===== config.mk =====
export PLATFORM = asap7
export DESIGN_NAME = gsim_sequencer
export DESIGN_NICKNAME = d
export VERILOG_FILES = /design/src/rtl/gsim_sequencer.sv
export SDC_FILE = /design/constraint.sdc
export NUM_CORES = 1
export LEC_CHECK = 0
export ABC_CLOCK_PERIOD_IN_PS = 230
export CORE_AREA = 0.8 0.8 9.8 10
export CORNER = BC
export DETAILED_ROUTE_END_ITERATION = 7
export DIE_AREA = 0 0 10.6 10.8
export DONT_BUFFER_PORTS = 1
export GPL_TIMING_DRIVEN = 0
export PLACE_DENSITY = 0.58
export SLEW_MARGIN = 20
export SYNTH_ARGS = -nofsm -noshare
export SYNTH_HDL_FRONTEND = slang
export SYNTH_SLANG_ARGS = --single-unit

===== constraint.sdc =====
# times in ps, capacitances in fF
create_clock -name clk -period 230 [get_ports clk]
set_input_delay 23 -clock clk [delete_from_list [all_inputs] [get_ports clk]]
set_output_delay 23 -clock clk [all_outputs]
set_load 1 [all_outputs]

===== src/rtl/gsim_sequencer.sv =====
// gsim_sequencer: control sequencer for the banded Gauss-Seidel solver.
// Loads N b words, runs ITER sweeps of row issues, tracks the LAT-deep
// compute pipeline for x write-back, then streams x out (valid/ready).
// Ports:
//   clk, reset       clock; asynchronous active-high reset
//   in_en            b word present on the data bus
//   b_wr_en/addr     b register-file write strobe and index
//   issue_valid/row  row evaluated by the compute unit this cycle
//   nbr_valid        {i-1,i+1,i-2,i+2,i-3,i+3} in-range mask
//   x_wr_en/addr     compute result write-back, LAT after issue
//   out_valid/ready  output handshake, out_addr selects x word
//   busy, done       not idle; one-cycle completion pulse
// Build option: define GSIM_SEQ_PIPELINED_EN to issue rows back to back
// (hybrid Jacobi/GS); otherwise each row waits LAT+1 cycles.

module gsim_sequencer #(
  parameter int N    = 16,
  parameter int ITER = 50,
  parameter int LAT  = 2,
  parameter int IDXW = 4
) (
  input  logic            clk,
  input  logic            reset,
  input  logic            in_en,
  output logic            b_wr_en,
  output logic [IDXW-1:0] b_wr_addr,
  output logic            issue_valid,
  output logic [IDXW-1:0] issue_row,
  output logic [5:0]      nbr_valid,
  output logic            x_wr_en,
  output logic [IDXW-1:0] x_wr_addr,
  output logic            out_valid,
  input  logic            out_ready,
  output logic [IDXW-1:0] out_addr,
  output logic            busy,
  output logic            done
);

`ifdef GSIM_SEQ_PIPELINED_EN
  localparam int P = 1;
`else
  localparam int P = LAT + 1;
`endif

  localparam int SW = $clog2(ITER + 1);
  localparam int PW = $clog2(LAT + 2);
  localparam int DW = $clog2(LAT + 1);

  typedef enum logic [2:0] {
    S_IDLE,
    S_LOAD,
    S_ITER,
    S_DRAIN,
    S_OUT
  } state_t;

  state_t          r_state;
  logic [IDXW-1:0] r_load_cnt;
  logic            r_issue_valid;
  logic [IDXW-1:0] r_issue_row;
  logic [5:0]      r_nbr;
  logic [SW-1:0]   r_sweep;
  logic [PW-1:0]   r_ph;
  logic [DW-1:0]   r_dcnt;
  logic            r_out_valid;
  logic [IDXW-1:0] r_out_addr;
  logic            r_done;

  logic [LAT-1:0]  r_pv;
  logic [IDXW-1:0] r_prow [LAT];

  logic            w_ld_ok;
  logic            w_last_row;
  logic            w_last_issue;
  logic [IDXW-1:0] w_next_row;

  // In-range test of each banded neighbour of row i.
  function automatic logic [5:0] f_mask(input logic [IDXW-1:0] row);
    int i;
    i = int'(row);
    f_mask = {i >= 1, i + 1 <= N - 1,
              i >= 2, i + 2 <= N - 1,
              i >= 3, i + 3 <= N - 1};
  endfunction

  // Write strobe follows in_en in the same cycle so the datapath can
  // capture the word straight off the bus.
  assign w_ld_ok = in_en && !reset &&
                   (r_state == S_IDLE || r_state == S_LOAD);

  assign w_last_row = (r_issue_row == IDXW'(N - 1));
  assign w_next_row = w_last_row ? '0 : r_issue_row + IDXW'(1);
  assign w_last_issue = r_issue_valid && w_last_row &&
                        (r_sweep == SW'(ITER - 1));

  assign b_wr_en     = w_ld_ok;
  assign b_wr_addr   = (r_state == S_LOAD) ? r_load_cnt : '0;
  assign issue_valid = r_issue_valid;
  assign issue_row   = r_issue_row;
  assign nbr_valid   = r_nbr;
  assign x_wr_en     = r_pv[LAT-1];
  assign x_wr_addr   = r_prow[LAT-1];
  assign out_valid   = r_out_valid;
  assign out_addr    = r_out_addr;
  assign busy        = (r_state != S_IDLE);
  assign done        = r_done;

  always_ff @(posedge clk or posedge reset) begin
    if (reset) begin
      r_state       <= S_IDLE;
      r_load_cnt    <= '0;
      r_issue_valid <= 1'b0;
      r_issue_row   <= '0;
      r_nbr         <= '0;
      r_sweep       <= '0;
      r_ph          <= '0;
      r_dcnt        <= '0;
      r_out_valid   <= 1'b0;
      r_out_addr    <= '0;
      r_done        <= 1'b0;
    end else begin
      r_done <= 1'b0;
      unique case (r_state)
        S_IDLE: begin
          if (in_en) begin
            r_state    <= S_LOAD;
            r_load_cnt <= IDXW'(1);
          end
        end
        S_LOAD: begin
          if (in_en) begin
            if (r_load_cnt == IDXW'(N - 1)) begin
              // First issue lands the cycle after the last b word.
              r_state       <= S_ITER;
              r_load_cnt    <= '0;
              r_issue_valid <= 1'b1;
              r_issue_row   <= '0;
              r_nbr         <= f_mask('0);
              r_sweep       <= '0;
              r_ph          <= '0;
            end else begin
              r_load_cnt <= r_load_cnt + IDXW'(1);
            end
          end
        end
        S_ITER: begin
          if (w_last_issue) begin
            r_state       <= S_DRAIN;
            r_issue_valid <= 1'b0;
            r_dcnt        <= '0;
          end else if (r_ph == PW'(P - 1)) begin
            r_ph          <= '0;
            r_issue_valid <= 1'b1;
            r_issue_row   <= w_next_row;
            r_nbr         <= f_mask(w_next_row);
            if (w_last_row) begin
              r_sweep <= r_sweep + SW'(1);
            end
          end else begin
            r_ph          <= r_ph + PW'(1);
            r_issue_valid <= 1'b0;
          end
        end
        S_DRAIN: begin
          // Count to the cycle of the final write-back, then present
          // x[0] on the next cycle.
          if (r_dcnt == DW'(LAT - 1)) begin
            r_state     <= S_OUT;
            r_out_valid <= 1'b1;
            r_out_addr  <= '0;
          end else begin
            r_dcnt <= r_dcnt + DW'(1);
          end
        end
        S_OUT: begin
          if (r_out_valid && out_ready) begin
            if (r_out_addr == IDXW'(N - 1)) begin
              r_state     <= S_IDLE;
              r_out_valid <= 1'b0;
              r_out_addr  <= '0;
              r_done      <= 1'b1;
            end else begin
              r_out_addr <= r_out_addr + IDXW'(1);
            end
          end
        end
        default: r_state <= S_IDLE;
      endcase
    end
  end

  // Issue flag and row travel alongside the compute unit; the last
  // stage is the write-back strobe.
  always_ff @(posedge clk or posedge reset) begin
    if (reset) begin
      r_pv <= '0;
      for (int k = 0; k < LAT; k++) begin
        r_prow[k] <= '0;
      end
    end else begin
      r_pv[0]   <= r_issue_valid;
      r_prow[0] <= r_issue_row;
      for (int k = 1; k < LAT; k++) begin
        r_pv[k]   <= r_pv[k-1];
        r_prow[k] <= r_prow[k-1];
      end
    end
  end

endmodule


### After elaboration in Yosys (flattened, before gate mapping)

Index checks and enable logic that the tools add are counted.

* $add $sub $neg: 9
* reductions and logical operators: 22
* magnitude comparators: 6
* muxes and demuxes: 54
* equal/unequal tests: 21

Operators by type and width (count)
* 6-bit two-way mux: 9
* 4-bit two-way mux: 12
* 4-bit case mux with 2 select lines: 3
* 6-bit case mux with 2 select lines: 2
* 3-bit two-way mux: 7
* 2-bit != test, second input constant: 10
* 5-bit by 4-bit <= comparator with 1-bit output, second input constant: 3
* 3-bit case mux with 5 select lines: 1
* 4-bit by 1-bit adder with 4-bit output, second input constant: 3
* 4-bit equality test, second input constant: 3
* 2-bit two-way mux: 6
* 3-bit AND reduction: 4
* 4-bit by 2-bit adder with 5-bit output, second input constant: 2
* 1-bit two-way mux: 10
* 4-bit by 2-bit greater-or-equal comparator with 1-bit output, second input constant: 2
* 2-bit case mux with 2 select lines: 2
* 4-bit AND reduction: 2
* 2-bit nonzero test: 4
* 7-bit AND reduction: 1
* 6-bit by 1-bit adder with 6-bit output, second input constant: 1
* 3-bit by 2-bit equality test with 1-bit output, second input constant: 2
* 6-bit equality test, second input constant: 1
* 6-bit AND reduction: 1
* 4-bit by 1-bit adder with 5-bit output, second input constant: 1
* other kinds (14): 20

* output and inout bits: 28
* input bits: 4
* flip-flop bits (word level): 44
* logic and storage cells: 126

### Depth between registers and ports, before layout

* depth after elaboration: 7
* mapped depth: 6
* mapped depth without buffers: 5

### Worst setup path after synthesis

No wires, ideal clock.

* path kind: reg-to-reg
* start point: register r_issue_row[1] (netlist: issue_row[1])
* end point: register r_issue_row[1] (netlist: issue_row[1])
* stages on the path, launching flop included: 6
* path slack: 11.2 ps
* required time: 215.1 ps
* arrival: 203.9 ps
* setup time: 14.9 ps
* path buffers: 0
* clock period less this slack: 218.8 ps
* path through: DFFASRHQNx1 -> OR3x1 -> OR4x1 -> OA21x2 -> OAI21x1 -> AO221x2

* cells in the longest elaborated chain, start to end: 5
* elaborated cells on any way between the ends: 10
* those cells by class: 1 x add/sub; 2 x eq/ne; 4 x mux; 3 x reduce/logical

Ends and longest elaborated chain
* start: declaration: RTL line 60 `logic [IDXW-1:0] r_issue_row;`
* start signal: assignment: RTL line 154 `r_issue_row <= w_next_row;`
* 4-bit by 1-bit adder with 4-bit output / 4-bit equality test (equally long branches): RTL line 92, 91
* 4-bit two-way mux / 1-bit logical AND (equally long branches): RTL line 92, 93
* 4-bit two-way mux / 1-bit logical AND (equally long branches): RTL line 151, 93
* 4-bit two-way mux / 2-bit != test (equally long branches)
* 4-bit case mux with 2 select lines / 5-bit AND reduction (equally long branches)

Parallel ways exist; a longest one is shown, timed or not. The select of a mux whose other input is x is not followed.
A chain may end at the register's enable or synchronous reset.

### Worst setup path in the final report

* start point: register r_state[1]
* end point: register r_sweep[5]

* cells in the longest elaborated chain, start to end: 3
* elaborated cells on any way between the ends: 10
* those cells by class: 7 x eq/ne; 1 x mux; 2 x reduce/logical

Ends and longest elaborated chain
* start: declaration: RTL line 57 `state_t r_state;`
* start signal: assignment: RTL line 110 `r_state <= S_IDLE;`
* start signal: assignment: RTL line 126 `r_state <= S_LOAD;`
* start signal: assignment: RTL line 134 `r_state <= S_ITER;`
* 3-bit by 2-bit equality test with 1-bit output / 3-bit by 1-bit equality test with 1-bit output (equally long branches): RTL line 123 `unique case (r_state)`
* 2-bit != test (no source line) (tied with other cells)
* 6-bit AND reduction (no source line)
* end signal: assignment: RTL line 157 `r_sweep <= r_sweep + SW'(1);`
* end: declaration: RTL line 62 `logic [SW-1:0] r_sweep;`

Parallel ways exist; a longest one is shown, timed or not.

==> reports/results.ini <==
[synth]
synth_flop_cell=DFFASRHQNx1
synth.distinct_cells=31
synthArstFlopShare_pct=100
synth_area_um2=33.4
synth_area_leaders=DFFASRHQNx1, INVx1, AO21x1
synth_compound_area_share_pct=17.8
syn_avg_cell_area_um2=0.142
synth_xor_xnor_area_share_pct=0.480
yosysMostFrequentCell=INVx1
synthCells=236
ys_seq_elements=44
synth_comb_area_leader=simple AND/OR/NAND/NOR gates
synth_common_cells=INVx1, DFFASRHQNx1, AO21x1, NOR2x1, OR3x1
synth_fa_ha_area_share_pct=0
yosys.area.top_type=DFFASRHQNx1
yosys.area_share.simple_pct=23.4
ys_seq_area_share_pct=49.9
yosysWarnings=1
yosysTopAreaCellShare_pct=49.9

[sta]
hold_viol=0
rsz0062_at_grt=no
fmax_mhz=4550
final.period_utilization_pct=95.6
whs_ps=3.20
worst_pin_slew_ps=139
max_slew_margin_pct=56.5
fin_skew_ps=4.90
setup_viol=0
layout_min_cycle_time_ps=220
report.final.slew_viol_count=0

[floorplanning]
boundaryPins=32
rows=34
die-width_um=10.6
die-area_um2=114
die_h_um=10.8
initial_core_util_pct=40.6
design.core.area_um2=82.3

[drt]
vias=2220
post_drt_wl_per_cell_um=1.60
first_pass_iters=3
routed-wl-m3_um=287
post-route-drc-count=0
route.m4.wl_um=35
finalWirelength_um=577
wl_m2_um=232
first_iter_violations=38
viasPerCell=6.17
antenna_left=0

[global_route]
grt_max_degree=45
grt_use_total_pct=6.35
grt_pass1_wl_um=924
first_global_vias=2048
grt_overflow=0

[cts]
clk_pin_slew_worst_paths_ps=32
cts.sinks=44
clockBufferDepth=2
cts_tree=built
clk-insertion-delay-late_ps=43
cts_made_buffers=5
cts_root_buf=BUFx2
htree_levels=2

[final_layout]
fin_cells=360
seq_area_um2=16.7
multi_input_area_um2=14.0
final_area_um2=38.4
area_growth_pct=14.9
fin_nets=295
final_util_pct=46.7
drive_gt1_share_pct=16.8
antenna_cells=0
fillers=465

[critical_path]
required_ps=259
cp-end-kind=register
timing.rr.end=r_sweep[5]
timing.rr.start=r_state[1]
r2r_setup_slack_ps=10
crit_fanout=8
crit_path_start_kind=register
reg2reg_depth=6
worst-path-buf-inv=2
cp_slowest_cell=DFFASRHQNx1
path_depth=6
max_stage_delay_ps=43
path_cells=BUFx2, INVx1, NAND2x1, AO21x1, AND5x1, AO221x1
crit_family=simple AND/OR/NAND/NOR gates
cp.arrival_ps=249
crit_type=register to register

[flow_run]
max_cap_viol_count=0

[min_path]
min-delay-start=in_en
min_to=out_valid
hp-class=input pin to register
min_path_cells=3

[placed_design]
port-buffer-count=0
routabilityCongestion=0.559
hpwl_um=414
place_area_um2=37.3
placed_cells=347

[outcome]
status=finished clean

[pwr]
ir_worst_vdd_uv=2580
leakagePower_nw=19.4
cellPowerDensity_mw_per_mm2=9250

## how the worst max path moves through the flow
stage | start | to | slack, ps
final | r_state[1] | r_sweep[5] | 10
after global routing | r_state[1] | r_sweep[5] | 1
after CTS | r_state[1] | r_sweep[5] | 10
after detailed placement | issue_row[1] | issue_row[1] | -5
after global placement | issue_row[1] | issue_row[1] | -6
after floorplan | issue_row[1] | issue_row[1] | 11
## report_power, final
part	switching [W]	leakage (nW)	internal, W
combinational	0.0000132	14.0	0.00000125
clock	0.000105	0.429	0.0000399
sequential	0.000000343	5.01	0.000196
total	0.000118	19.4	0.000237
## cells in the final DEF (no fill, tap or decap)
cell type    netlist  final
AND3x1            12     12
DFFASRHQNx1       44     44
INVx5              0      1
INVx4              0      2
BUFx6f             1      1
AO32x1             1      1
XOR2x2             1      1
INVx1             45     44
NAND2x1           12     11
OAI22x1            1      1
AOI21x1            9      9
OR2x2              3      3
AO31x2             1      1
AND2x2             7      7
NAND2x2            0      1
OAI21x1            8      8
AO221x1            4      4
OA21x2             5      5
OR5x2              1      1
AND5x1             3      3
AO22x1             2      2
NOR2x1            13     13
AO21x1            13     13
BUFx2              9     17
BUFx3              0      2
OR3x1             13     13
NAND3x1            1      1
AOI221x1           1      1
AO221x2            1      1
TIEHIx1            1     44
OR3x2              1      1
INVx2              0      1
OA211x2            4      4
OR4x1              7      7
AOI22x1            1      1
AND4x1            11     11
## registers in the layout, indices dropped and copies added, names as in the netlist
| signal | count |
|---|---|
| nbr_valid | 6 |
| r_sweep | 6 |
| issue_row | 4 |
| out_addr | 4 |
| r_load_cnt | 4 |
| r_prow | 4 |
| x_wr_addr | 4 |
| r_state | 3 |
| r_dcnt | 2 |
| r_ph | 2 |
| r_pv | 2 |
| done | 1 |
| issue_valid | 1 |
| out_valid | 1 |
## worst register-to-register path: stages (launching register included)
cell and delay [ps]:
DFFASRHQNx1 43, BUFx2 24, INVx1 23, NAND2x1 33, AO21x1 34, AND5x1 34
AO221x1 16
## routing by layer
| layer | vias to the layer above | global-route usage [%] | part of all wire, % |
|---|---|---|---|
| M7 | - | 0 | 0 |
| M6 | 0 | 0 | 0 |
| M5 | 0 | 2.22 | 3.6 |
| M4 | 23 | 1.71 | 6.1 |
| M3 | 78 | 13.1 | 50 |
| M2 | 1253 | 14.1 | 40 |
| M1 | 866 | - | - |
## cells by family after synthesis
family | count (synthesis)
simple gates | 84
buf+inv | 55
compound gates | 51
flops | 44
xor+xnor | 1
other cells | 1
## per-stage QoR
stage	worst slack, ps	setup TNS [ps]	power (W)
after floorplan	11.2	0	0.000214
after global placement	-5.89	-6.12	0.000216
after detailed placement	-4.79	-4.79	0.000216
after CTS	10.5	0	0.000359
after global routing	1.48	0	0.000368
final	10.1	0	0.000355
## area by class of cell
type / instances / share of cell area, %
Sequential cell: 44 / 43.4
Clock inverter: 3 / 0.721
Buffer: 10 / 2.09
Clock buffer: 5 / 0.949
Timing Repair Buffer: 5 / 1.03
Inverter: 45 / 5.16
Tie cell: 44 / 5.01
Multi-Input combinational cell: 136 / 36.4
Tap cell: 68 / 5.16
## repair_timing
item | 4_1_cts | 5_1_grt
endpoints found under the setup margin | 2 | 1
hold endpoints to repair | 17 | 1
hold buffers | 2 | 1
setup buffers | 2 | 0
resized for setup | 0 | 1
pin swaps | 1 | 0
No activity file was read; power rests on OpenSTA's default activity.
